### src/rtl/btn_debounce_array.sv
// Multi-channel push-button conditioner: synchronizer, stability-count debounce, edge pulses.
// Optional long-press pulse per channel when BTN_LONG_PRESS_EN is defined.
//
// state        | meaning
// LOW_STABLE   | level 0, sync agrees, count idle
// LOW_CONFIRM  | level 0, sync high, counting toward a rise
// HIGH_STABLE  | level 1, sync agrees, count idle
// HIGH_CONFIRM | level 1, sync low, counting toward a fall
module btn_debounce_array #(
    parameter int N_CH          = 5,
    parameter int STABLE_CYCLES = 130000,
    parameter int SYNC_STAGES   = 2,
    parameter int HOLD_CYCLES   = 100000000
) (
    input  logic            clk,
    input  logic            buttom_rst,
    input  logic [N_CH-1:0] btn_raw,
    output logic [N_CH-1:0] btn_level,
    output logic [N_CH-1:0] btn_rise,
    output logic [N_CH-1:0] btn_fall,
    output logic [N_CH-1:0] long_press
);

    localparam int CW = $clog2(STABLE_CYCLES + 1);
    localparam logic [CW-1:0] CNT_LAST = CW'(STABLE_CYCLES - 1);

    typedef enum logic [1:0] {
        LOW_STABLE   = 2'b00,
        LOW_CONFIRM  = 2'b01,
        HIGH_STABLE  = 2'b10,
        HIGH_CONFIRM = 2'b11
    } deb_state_e;

    if (N_CH < 1 || STABLE_CYCLES < 1 || SYNC_STAGES < 2 || HOLD_CYCLES < 1) begin : g_bad_params
        $error("btn_debounce_array: illegal parameter value");
    end

    for (genvar g = 0; g < N_CH; g++) begin : g_ch
        logic [SYNC_STAGES-1:0] sync_q;
        logic                   sync;
        deb_state_e             state_q, state_d;
        logic [CW-1:0]          cnt_q, cnt_d;
        logic                   rise_q, rise_d;
        logic                   fall_q, fall_d;
        logic                   level_d;

        assign sync = sync_q[SYNC_STAGES-1];

        always_ff @(posedge clk or posedge buttom_rst) begin
            if (buttom_rst) begin
                sync_q  <= '0;
                state_q <= LOW_STABLE;
                cnt_q   <= '0;
                rise_q  <= 1'b0;
                fall_q  <= 1'b0;
            end else begin
                sync_q  <= {sync_q[SYNC_STAGES-2:0], btn_raw[g]};
                state_q <= state_d;
                cnt_q   <= cnt_d;
                rise_q  <= rise_d;
                fall_q  <= fall_d;
            end
        end

        always_comb begin
            state_d = state_q;
            cnt_d   = cnt_q;
            rise_d  = 1'b0;
            fall_d  = 1'b0;
            case (state_q)
                LOW_STABLE, LOW_CONFIRM: begin
                    if (!sync) begin
                        state_d = LOW_STABLE;
                        cnt_d   = '0;
                    end else if (cnt_q == CNT_LAST) begin
                        state_d = HIGH_STABLE;
                        cnt_d   = '0;
                        rise_d  = 1'b1;
                    end else begin
                        state_d = LOW_CONFIRM;
                        cnt_d   = cnt_q + CW'(1);
                    end
                end
                HIGH_STABLE, HIGH_CONFIRM: begin
                    if (sync) begin
                        state_d = HIGH_STABLE;
                        cnt_d   = '0;
                    end else if (cnt_q == CNT_LAST) begin
                        state_d = LOW_STABLE;
                        cnt_d   = '0;
                        fall_d  = 1'b1;
                    end else begin
                        state_d = HIGH_CONFIRM;
                        cnt_d   = cnt_q + CW'(1);
                    end
                end
                default: begin
                    state_d = LOW_STABLE;
                    cnt_d   = '0;
                end
            endcase
            level_d = (state_d == HIGH_STABLE) || (state_d == HIGH_CONFIRM);
        end

        assign btn_level[g] = (state_q == HIGH_STABLE) || (state_q == HIGH_CONFIRM);
        assign btn_rise[g]  = rise_q;
        assign btn_fall[g]  = fall_q;

`ifdef BTN_LONG_PRESS_EN
        localparam int HW = $clog2(HOLD_CYCLES + 1);
        localparam logic [HW-1:0] HOLD_MAX  = HW'(HOLD_CYCLES);
        localparam logic [HW-1:0] HOLD_LAST = HW'(HOLD_CYCLES - 1);

        logic [HW-1:0] hold_q, hold_d;
        logic          lp_q, lp_d;

        // Counter restarts on the edge the level rises, so it reads k at edge rise+k.
        always_comb begin
            hold_d = hold_q;
            lp_d   = 1'b0;
            if (!level_d || rise_d) begin
                hold_d = '0;
            end else if (hold_q != HOLD_MAX) begin
                hold_d = hold_q + HW'(1);
                lp_d   = (hold_q == HOLD_LAST);
            end
        end

        always_ff @(posedge clk or posedge buttom_rst) begin
            if (buttom_rst) begin
                hold_q <= '0;
                lp_q   <= 1'b0;
            end else begin
                hold_q <= hold_d;
                lp_q   <= lp_d;
            end
        end

        assign long_press[g] = lp_q;
`else
        assign long_press[g] = 1'b0;
`endif
    end

endmodule

### config.mk
export PLATFORM = asap7
export DESIGN_NAME = btn_debounce_array
export DESIGN_NICKNAME = d
export VERILOG_FILES = /design/src/rtl/btn_debounce_array.sv
export SDC_FILE = /design/constraint.sdc
export NUM_CORES = 1
export LEC_CHECK = 0
export BUFFER_PORTS_ARGS = -buffer_cell BUFx2_ASAP7_75t_R
export CAP_MARGIN = 20
export CORE_MARGIN = 1.2
export CORE_UTILIZATION = 40
export CORNER = TC
export DETAILED_ROUTE_END_ITERATION = 6
export GPL_TIMING_DRIVEN = 0
export SYNTH_ARGS = -nofsm -noshare
export SYNTH_HDL_FRONTEND = slang
export SYNTH_SLANG_ARGS = --single-unit
export TNS_END_PERCENT = 30
### constraint.sdc
# times in ps, capacitances in fF
create_clock -name clk -period 500 [get_ports clk]
set_input_delay 0 -clock clk [delete_from_list [all_inputs] [get_ports clk]]
set_output_delay 0 -clock clk [all_outputs]
set_load 1 [all_outputs]
==> results.py, run 1 <==
metrics = {
    "global_route": {
        "grt_pass1_vias": 4535,
        "grt-ovfl-total": 0,
        "grt_pass1_wl_um": 2030,
        "track_usage_pct": 5.70,
        "grt_max_degree": 49,
    },
    "synthesis": {
        "synth_most_common_cell": "DFFASRHQNx1",
        "synth-seq-cells": 110,
        "synthTopCellsByCount": "DFFASRHQNx1 (110), AND3x1 (53), NAND2x1 (41)",
        "synth_cell_type_count": 27,
        "yosysTopAreaCell": "DFFASRHQNx1",
        "synth_cells": 481,
        "async_flop_share_pct": 100,
        "syn-cell-area_um2": 77.0,
        "synth_ff_type": "DFFASRHQNx1",
        "synth_area_leaders": "DFFASRHQNx1 (54%), AND3x1 (6.0%), NAND2x1 (4.7%), OR3x1 (4.1%), OAI21x1 (4.1%)",
        "ys_warn_count": 1,
        "synth_top_area_share_pct": 54.2,
        "ys_seq_area_share_pct": 54.2,
        "avgSynthCellArea_um2": 0.160,
    },
    "clock_tree": {
        "post-cts-setup-buffer-count": 0,
        "clkTransAtPathRegs_ps": 34,
        "htreeDepth": 3,
        "cts_root_buf": "BUFx4",
        "cts_buffer_depth": 2,
        "clkSinkCount": 110,
        "clock_latency_ps": 70,
        "cts_tree": "built",
        "numCtsBuffers": 9,
        "post_cts_resized": 0,
    },
    "place": {
        "hpwl_um": 833,
        "portBuffers": 21,
        "routabilityCongestion": 0.522,
    },
    "die": {
        "die-area_um2": 265,
        "initial_core_util_pct": 41.2,
        "core_um2": 187,
        "die_x_um": 16.3,
        "rows": 50,
        "die_h_um": 16.3,
        "num_io_pins": 27,
    },
    "sta": {
        "setup_viol": 0,
        "rsz0062_at_grt": "no",
        "fmax_ghz": 3.36,
        "worst_pin_slew_ps": 107,
        "period_needed_ps": 298,
        "finalCritPeriodShare_pct": 59.6,
        "timing.setup.tns_ps": 0,
        "skew_ps": 5.57,
        "hold_viol_final": 0,
        "maxSlewViolCount": 0,
        "relSlewSlack_pct": 66.6,
    },
    "detailed_routing": {
        "routed_wl_um": 1190,
        "first_iter_violations": 101,
        "wl_m2_um": 487,
        "wl_m3_um": 612,
        "dr_wl_m4_um": 62,
        "via_per_inst": 6.41,
        "firstDrtPassIters": 3,
        "via_count": 4892,
        "ant_nets": 0,
        "wire_per_inst_um": 1.56,
        "drc_errors": 0,
    },
    "worst_setup_path": {
        "cp_slowest_cell": "DFFASRHQNx1",
        "cpPeakStageDelay_ps": 80,
        "critPathLaunchType": "register",
        "crit_path_end_kind": "register",
        "cp_max_fo": 9,
        "crit_arrival_ps": 350,
        "cp_top_family": "simple AND/OR/NAND/NOR gates",
        "crit_path_frequent_cell": "OR5x1",
        "crit_path_cell_trace": "OR5x1 -> BUFx3 -> OR5x1 -> XOR2x2 -> AND2x2",
        "crit_required_ps": 552,
        "worstSetupPathType": "register to register",
        "crit_buf_inv": 1,
    },
    "pwr": {
        "p_clk_share_pct": 42.7,
        "switching_share_pct": 35.0,
        "intPower_uw": 217,
        "vdd_drop_max_uv": 1410,
        "p_comb_share_pct": 9.7,
        "switching_power_uw": 117,
        "pwr-share-seq_pct": 47.6,
        "fin_total_pwr_uw": 334,
        "p_leak_nw": 61.0,
        "power_density_mw_per_mm2": 3660,
    },
    "worst_hold_path": {
        "hp-class": "primary input to register",
    },
    "flow_run": {
        "max-cap-violations": 0,
    },
    "layout": {
        "fin_nets": 665,
        "num_antenna_cells": 0,
        "area_delta_synth_final_pct": 18.5,
        "layout-drive-gt1-share_pct": 29.0,
    },
    "run_status": {
        "status": "finished, final reports clean",
    },
}
==> flip-flops by register name, summed over array words and instances, names as in the netlist <==
| name | flops |
|---|---|
| g_ch.cnt_q | 85 |
| g_ch.fall_q | 5 |
| g_ch.sync_q | 10 |
| g_ch.state_q | 5 |
| g_ch.rise_q | 5 |
==> placed cells by master (no fill, tap or decap) <==
cell type,instances
BUFx6f,1
OR2x2,20
INVx1,35
OR3x1,36
AO21x1,2
BUFx10,1
OR5x1,12
XNOR2x2,2
INVx6,4
OA211x2,15
AND3x1,53
AND2x2,15
TIEHIx1,110
INVx3,1
OAI21x1,27
NOR3x1,5
OA21x2,10
TIELOx1,5
AND2x4,3
AND3x2,8
BUFx4,9
AND5x1,1
NOR2x1,4
OA31x2,2
OR4x1,30
DFFASRHQNx1,110
BUFx24,2
NAND2x1,41
AO31x2,2
BUFx2,72
INVx4,1
XOR2x2,16
INVx5,1
BUFx3,7
==> through the flow <==
step / std cells / utilization, % / hold WS, ps / instance area (µm²) / setup WS (ps)
detailed placement: 717 / 46.8 / 5.49 / 87.2 / 209
CTS: 763 / 48.9 / 5.81 / 91.2 / 201
global route: 763 / 48.9 / 4.37 / 91.2 / 196
floorplan: 594 / - / -10.4 / 81.9 / 206
finish: 763 / 48.9 / 9.71 / 91.2 / 202
global placement: 715 / 46.3 / 5.43 / 86.3 / 101
==> power by group through the flow <==
stage,clock (mW),sequential [mW],combinational [mW]
3_5_place_dp,0,0.164,0.0284
4_1_cts,0.146,0.159,0.0324
3_3_place_gp,0,0.165,0.0260
5_1_grt,0.153,0.159,0.0348
6_report,0.142,0.159,0.0324
2_1_floorplan,0,0.164,0.0231
==> layer usage <==
metal / vias up / global-route usage, % / share of wire [%]
M7: - / 0 / 0
M6: 0 / 0 / 0
M5: 0 / 1.50 / 2.0
M4: 22 / 1.97 / 5.2
M3: 143 / 11.4 / 52
M2: 2831 / 12.9 / 41
M1: 1896 / - / -
==> worst register-to-register path, delay by kind of cell, from the launching register on <==
family / cells / stage delay (ps)
buf+inv: 1 / 28
xor+xnor: 1 / 40
simple gates: 3 / 135
flops: 1 / 80
==> layout make-up <==
| class | instances | area [µm²] |
|---|---|---|
| Tie cell | 115 | 5.03 |
| Tap cell | 100 | 2.92 |
| Multi-Input combinational cell | 304 | 31.3 |
| Inverter | 36 | 1.60 |
| Sequential cell | 110 | 41.7 |
| Fill cell | 973 | 95.4 |
| Clock buffer | 10 | 1.12 |
| Clock inverter | 6 | 0.656 |
| Timing Repair Buffer | 53 | 4.59 |
| Buffer | 29 | 2.29 |
==> path summary, 6_finish.rpt <==
kind / startpoint / endpoint / slack [ps] / cells past startpoint
max in group asynchronous: buttom_rst / g_ch[4].cnt_q[0] / 408 / 8
worst max-delay path: g_ch[4].cnt_q[0] / g_ch[4].cnt_q[9] / 202 / 5
worst min register to register: g_ch[2].sync_q[0] / g_ch[2].sync_q[1] / 45 / 1
worst min-delay path: btn_raw[1] / g_ch[1].sync_q[0] / 10 / 6
worst max register to register: g_ch[4].cnt_q[0] / g_ch[4].cnt_q[9] / 202 / 5
min in group asynchronous: buttom_rst / g_ch[0].cnt_q[5] / 17 / 7
==> kinds of logic after synthesis <==
logic type | Yosys count | share of synthesized area (%)
AOI/OAI and AO/OA | 58 | 9.09
and+or+nand+nor | 228 | 27.8
buffers and inverters | 65 | 5.02
other | 2 | 0.114
xor gates and xnor gates | 18 | 3.75
DFF | 110 | 54.2
==> what timing repair did <==
action / CTS / global route
setup endpoints to repair: 0 / 0
endpoints found under the hold margin: 67 / 0
hold buffers: 30 / 0
Power figures use the tool's default switching activity.
==> run 2, diff against run 1 <==
--- a/config.mk
+++ b/config.mk
@@ -5,6 +5,7 @@
 export SDC_FILE = /design/constraint.sdc
 export NUM_CORES = 1
 export LEC_CHECK = 0
+export ABC_AREA = 1
 export BUFFER_PORTS_ARGS = -buffer_cell BUFx2_ASAP7_75t_R
 export CAP_MARGIN = 20
 export CORE_MARGIN = 1.2
==> constraint.sdc (replaced) <==
# times in ps, capacitances in fF
create_clock -name clk -period 270 [get_ports clk]
set_input_delay 0 -clock clk [delete_from_list [all_inputs] [get_ports clk]]
set_output_delay 0 -clock clk [all_outputs]
set_load 1 [all_outputs]
==> run 2 against run 1 <==
Clock skew is 0.62 ps higher. Critical endpoint is now g_ch[2].cnt_q[15]. Critical path type unchanged. Sequential cell count stayed put. Synthesized area is 15% higher. Non-clock buffer count is 14 higher. Clock-buffer cell count is 2 higher. Cell count is 19% higher. Sequential share of layout area is 6.3 points lower. Utilization is 0.14 points higher. Global-route usage is 0.091 points lower.
==> results.py, run 2 <==
metrics = {
    "worst_setup_path": {
        "crit_path_end_kind": "register",
        "critPathLaunchType": "register",
        "crit_required_ps": 320,
        "crit_arrival_ps": 316,
        "worstSetupPathType": "register to register",
        "cp_max_fo": 6,
    },
    "detailed_routing": {
        "ant_nets": 0,
        "firstDrtPassIters": 3,
        "wire_per_inst_um": 1.44,
        "via_per_inst": 5.82,
        "drc_errors": 0,
        "first_iter_violations": 97,
        "routed_wl_um": 1310,
        "via_count": 5270,
    },
    "synthesis": {
        "avgSynthCellArea_um2": 0.149,
        "synth-seq-cells": 110,
        "ys_seq_area_share_pct": 47.1,
        "synth_most_common_cell": "DFFASRHQNx1",
        "synth-simple-area-share_pct": 35.6,
        "yosysTopAreaCell": "DFFASRHQNx1",
        "ys_warn_count": 1,
        "synthTopCellsByCount": "DFFASRHQNx1 (110), NOR2x1 (96), INVx1 (81)",
        "synth_comb_area_leader": "simple AND/OR/NAND/NOR gates",
        "synth_cells": 593,
        "synth_top_area_share_pct": 47.1,
        "synth_area_leaders": "DFFASRHQNx1 (47%), NOR2x1 (9.5%), NAND2x1 (5.5%), INVx1 (4.0%), AND3x1 (3.4%)",
        "async_flop_share_pct": 100,
        "syn-cell-area_um2": 88.5,
        "synth_ff_type": "DFFASRHQNx1",
        "synth_xor_area_share_pct": 4.89,
        "synth_compound_area_share_pct": 5.85,
        "synth_cell_type_count": 34,
        "synth_fa_ha_area_share_pct": 0,
    },
    "layout": {
        "num_antenna_cells": 0,
        "area_delta_synth_final_pct": 19.5,
        "largest_register_ffs": 85,
        "largest_registers": "g_ch.cnt_q x85, g_ch.sync_q x10",
        "top_register": "g_ch.cnt_q",
        "final_cell_mix": "DFFASRHQNx1 (110), TIEHIx1 (110), NOR2x1 (93)",
        "fillers": 1109,
        "layout-drive-gt1-share_pct": 28.8,
        "final_area_um2": 106,
        "fin_nets": 800,
        "postLayoutCoreUtil_pct": 49.0,
    },
    "clock_tree": {
        "clkSinkCount": 110,
        "cts_root_buf": "BUFx4",
        "htreeDepth": 3,
        "numCtsBuffers": 9,
        "clock_latency_ps": 69,
        "cts_tree": "built",
        "clkTransAtPathRegs_ps": 34,
        "cts_buffer_depth": 2,
    },
    "sta": {
        "timing.setup.tns_ps": 0,
        "skew_ps": 6.19,
        "worst_pin_slew_ps": 85.6,
        "maxSlewViolCount": 0,
        "setup_viol": 0,
        "fin_ws_ps": 4.03,
        "finalCritPeriodShare_pct": 98.5,
        "period_needed_ps": 266,
        "relSlewSlack_pct": 73.2,
        "rsz0062_at_grt": "yes",
        "hold_ws_ps": 11.5,
        "hold_viol_final": 0,
        "fmax_ghz": 3.76,
    },
    "global_route": {
        "grt_max_degree": 33,
        "track_usage_pct": 5.60,
        "grt_pass1_wl_um": 2270,
        "grt-ovfl-total": 0,
        "grt_pass1_vias": 5162,
    },
    "worst_hold_path": {
        "hp-class": "primary input to register",
    },
    "die": {
        "num_io_pins": 27,
        "core_um2": 216,
        "die_x_um": 17.3,
        "die-area_um2": 298,
        "initial_core_util_pct": 41.0,
        "die_h_um": 17.3,
        "rows": 54,
    },
    "pwr": {
        "p_leak_nw": 72.4,
        "vdd_drop_max_uv": 2830,
        "power_density_mw_per_mm2": 6100,
    },
    "run_status": {
        "status": "finished, final reports clean",
    },
    "place": {
        "hpwl_um": 957,
        "portBuffers": 21,
        "pre_cts_slack_ps": -14.8,
        "routabilityCongestion": 0.512,
        "dpl-instance-area_um2": 99.1,
    },
    "flow_run": {
        "max-cap-violations": 0,
    },
}
## run 2: changes by cell type after synthesis, sizes merged, moves of 10 or more
cell   change
OAI21     -10
AO21      +10
INV       +51
NOR3      +18
AOI21     +13
OR4       -29
OA211     -14
OR5       -12
AND2      +15
NAND2     +22
AND3      -18
OR3       -29
OR2       -16
NOR2     +105
## run 2: worst paths after layout
path	startpoint	end	slack (ps)	cells past startpoint
hold reg to reg	g_ch[3].sync_q[0]	g_ch[3].sync_q[1]	46	1
hold / removal	btn_raw[2]	g_ch[2].sync_q[0]	12	6
setup / recovery	g_ch[2].cnt_q[0]	g_ch[2].cnt_q[15]	4	7
setup reg to reg	g_ch[2].cnt_q[0]	g_ch[2].cnt_q[15]	4	7
min in group asynchronous	buttom_rst	g_ch[4].rise_q	18	7
max in group asynchronous	buttom_rst	g_ch[1].cnt_q[13]	183	8
## run 2: final cells by class
cell class                      instances  area [µm²]  area share [%]
Tie cell                              115        5.03            4.76
Inverter                               87        3.95            3.74
Clock inverter                          4       0.612           0.579
Tap cell                              108        3.15            2.98
Buffer                                 20        1.82            1.72
Clock buffer                           12        1.53            1.45
Timing Repair Buffer                   76        6.60            6.25
Sequential cell                       110        41.7            39.4
Multi-Input combinational cell        374        41.3            39.1
## run 2: logic make-up (layout without fill, tap and decap cells)
family / count (synthesis) / after routing
AO/OA/AOI/OAI: 48 / 48
AND/OR/NAND/NOR: 299 / 299
flip-flops: 110 / 110
other: 2 / 115
XOR/XNOR: 27 / 27
buffers and inverters: 107 / 199
## run 2: critical path, stage by stage, from the launching register on
cell         delay, ps
DFFASRHQNx1         73
NOR2x2              26
NAND2x2             31
NOR2x2              28
NAND2x2             23
NOR2x1              20
XOR2x2              32
NOR2x1              10
## run 2: stage by stage
stage / cells / power [mW]
after global routing: 906 / 0.674
after CTS: 894 / 0.651
after global placement: 835 / 0.355
after floorplan: 706 / 0.349
after detailed placement: 838 / 0.360
final: 906 / 0.645
## run 2: what timing repair did
action	CTS	global route
endpoints found under the setup margin	55	40
pin swaps	4	9
hold endpoints to repair	83	0
resized for setup	1	5
setup buffers	10	12
hold buffers	30	0
## run 2: layer usage
layer	global-route usage, %	share of wire, %	routed length [µm]	vias to the layer above
M7	0	0	0	-
M6	0	0	0	0
M5	1.61	2.0	26	0
M4	1.31	5.4	70	25
M3	12.0	54	703	141
M2	12.3	39	506	3002
M1	-	-	-	2102
## run 2: power by group
group          switching [mW]  total [mW]  internal [mW]
combinational          0.0445      0.0726         0.0280
sequential            0.00670       0.290          0.284
clock                   0.166       0.282          0.116
==> run 3, diff against run 2 <==
--- a/config.mk
+++ b/config.mk
@@ -13,6 +13,7 @@
 export CORNER = TC
 export DETAILED_ROUTE_END_ITERATION = 6
 export GPL_TIMING_DRIVEN = 0
+export RECOVER_POWER = 50
 export SYNTH_ARGS = -nofsm -noshare
 export SYNTH_HDL_FRONTEND = slang
 export SYNTH_SLANG_ARGS = --single-unit
==> run 3 against run 2 <==
Clock-buffer cell count stayed put. Sequential power hardly changed. Critical path depth stayed put. Via count is 0.19% higher. Wire length hardly changed. Total power is 0.60% lower. Clock skew hardly changed. Clock power hardly changed. Design area is 0.73% lower. Combinational power is 5.5% lower. Worst hold slack hardly changed. Largest cell class unchanged. Largest power group unchanged.
==> results.py, run 3 (synthesis results as in run 2) <==
metrics = {
    "die": {
        "die-area_um2": 298,
        "core_um2": 216,
        "die_h_um": 17.3,
        "rows": 54,
        "die_x_um": 17.3,
        "num_io_pins": 27,
        "initial_core_util_pct": 41.0,
    },
    "place": {
        "portBuffers": 21,
        "dpl.cell_count": 838,
        "hpwl_um": 957,
        "routabilityCongestion": 0.512,
    },
    "global_route": {
        "grt_pass1_vias": 5162,
        "grt_pass1_wl_um": 2270,
        "grt_max_degree": 33,
        "grt-ovfl-total": 0,
        "m4_usage_pct": 1.31,
        "grt_util_m3_pct": 12.0,
        "grt.busiest_layer": "M2",
        "m2_usage_pct": 12.3,
        "track_usage_pct": 5.60,
    },
    "layout": {
        "layout-drive-gt1-share_pct": 28.7,
        "stdcell_count": 906,
        "seq_area_um2": 41.7,
        "multi_input_area_um2": 41.3,
        "fin_nets": 800,
        "largest_registers": "g_ch.cnt_q x85, g_ch.sync_q x10",
        "fillers": 1116,
        "top_register": "g_ch.cnt_q",
        "area_delta_synth_final_pct": 18.6,
        "final_cell_mix": "DFFASRHQNx1 (110), TIEHIx1 (110), NOR2x1 (93)",
        "num_antenna_cells": 0,
        "largest_register_ffs": 85,
    },
    "pwr": {
        "pwr-share-seq_pct": 45.3,
        "switching_power_uw": 217,
        "intPower_uw": 425,
        "switching_share_pct": 33.8,
        "p_comb_share_pct": 10.7,
        "vdd_drop_max_uv": 2830,
        "p_clk_share_pct": 44.0,
        "fin_total_pwr_uw": 642,
        "power_density_mw_per_mm2": 6110,
        "p_leak_nw": 71.0,
    },
    "sta": {
        "maxSlewViolCount": 0,
        "fmax_ghz": 3.76,
        "period_needed_ps": 266,
        "setup_viol": 0,
        "skew_ps": 6.20,
        "rsz0062_at_grt": "yes",
        "worst_pin_slew_ps": 153,
        "timing.setup.tns_ps": 0,
        "relSlewSlack_pct": 52.2,
        "finalCritPeriodShare_pct": 98.5,
        "hold_viol_final": 0,
    },
    "clock_tree": {
        "htreeDepth": 3,
        "cts_buffer_depth": 2,
        "cts_tree": "built",
        "cts_root_buf": "BUFx4",
        "clkTransAtPathRegs_ps": 34,
        "clkSinkCount": 110,
        "clock_latency_ps": 69,
        "numCtsBuffers": 9,
    },
    "detailed_routing": {
        "routed_wl_um": 1310,
        "firstDrtPassIters": 3,
        "drc_errors": 0,
        "wire_per_inst_um": 1.44,
        "via_count": 5280,
        "first_iter_violations": 93,
        "ant_nets": 0,
        "via_per_inst": 5.83,
    },
    "worst_hold_path": {
        "hp-class": "primary input to register",
    },
    "worst_setup_path": {
        "critPathLaunchType": "register",
        "worstSetupPathType": "register to register",
        "crit_arrival_ps": 316,
        "cp_max_fo": 6,
        "cp_slowest_cell": "DFFASRHQNx1",
        "crit_required_ps": 320,
        "crit_path_cell_trace": "NOR2x2 -> NAND2x2 -> NOR2x2 -> NAND2x2 -> NOR2x1 -> XOR2x2 -> NOR2x1",
        "cpPeakStageDelay_ps": 73,
        "crit_path_end_kind": "register",
    },
    "run_status": {
        "status": "finished, final reports clean",
    },
    "flow_run": {
        "max-cap-violations": 0,
    },
}
-- run 3: cell types whose count changed in the layout (fill, tap and decap cells not counted) --
cell     previous run  this run
INVx3               2         1
BUFx16f             3         0
INVx1              80        81
BUFx2              66        69
-- run 3: path summary, 6_finish.rpt --
path / startpoint / endpoint / slack (ps) / depth (start not counted)
setup reg to reg: g_ch[2].cnt_q[0] / g_ch[2].cnt_q[15] / 4 / 7
min in group asynchronous: buttom_rst / g_ch[4].cnt_q[15] / 34 / 7
hold reg to reg: g_ch[3].sync_q[0] / g_ch[3].sync_q[1] / 46 / 1
max in group asynchronous: buttom_rst / g_ch[1].cnt_q[13] / 84 / 8
setup / recovery: g_ch[2].cnt_q[0] / g_ch[2].cnt_q[15] / 4 / 7
hold / removal: btn_raw[2] / g_ch[2].sync_q[0] / 12 / 6
-- run 3: timing repair --
item / CTS / global route
endpoints found under the hold margin: 83 / 0
endpoints found under the setup margin: 55 / 40
pin swaps: 4 / 9
hold buffers: 30 / 0
setup buffers: 10 / 12
resized for setup: 1 / 5
-- run 3: routing by layer --
metal  wire (µm)  vias up
M6             0        0
M7             0        -
M2           506     3007
M5            26        0
M3           703      144
M1             -     2102
M4            71       27
-- run 3: layout make-up --
class | instances | area share, %
Multi-Input combinational cell | 374 | 39.4
Inverter | 87 | 3.74
Tap cell | 108 | 3.00
Tie cell | 115 | 4.79
Sequential cell | 110 | 39.7
Clock inverter | 4 | 0.583
Clock buffer | 12 | 1.46
Buffer | 20 | 1.74
Timing Repair Buffer | 76 | 5.58
-- run 3: power groups by stage --
stage / Combinational (mW) / Sequential (mW) / Clock (mW)
2_1_floorplan: 0.0483 / 0.300 / 0
3_3_place_gp: 0.0544 / 0.301 / 0
3_5_place_dp: 0.0595 / 0.301 / 0
4_1_cts: 0.0700 / 0.290 / 0.291
5_1_grt: 0.0736 / 0.291 / 0.305
6_report: 0.0686 / 0.290 / 0.283
-- run 3: stage by stage --
step	hold slack [ps]	utilization [%]	setup slack (ps)	area (µm²)
2_1_floorplan	-10.4	-	7.71	93.5
3_3_place_gp	5.47	45.5	-13.6	98.2
3_5_place_dp	5.48	46.0	-14.8	99.1
4_1_cts	9.02	48.4	-7.15	104
5_1_grt	7.25	48.7	-6.38	105
6_report	11.5	48.7	4.00	105
-- run 3: worst max-delay path: cells and delay by family (launching register included) --
kind / cells / cell delay (ps)
simple gates: 6 / 139
flops: 1 / 73
xor+xnor: 1 / 32
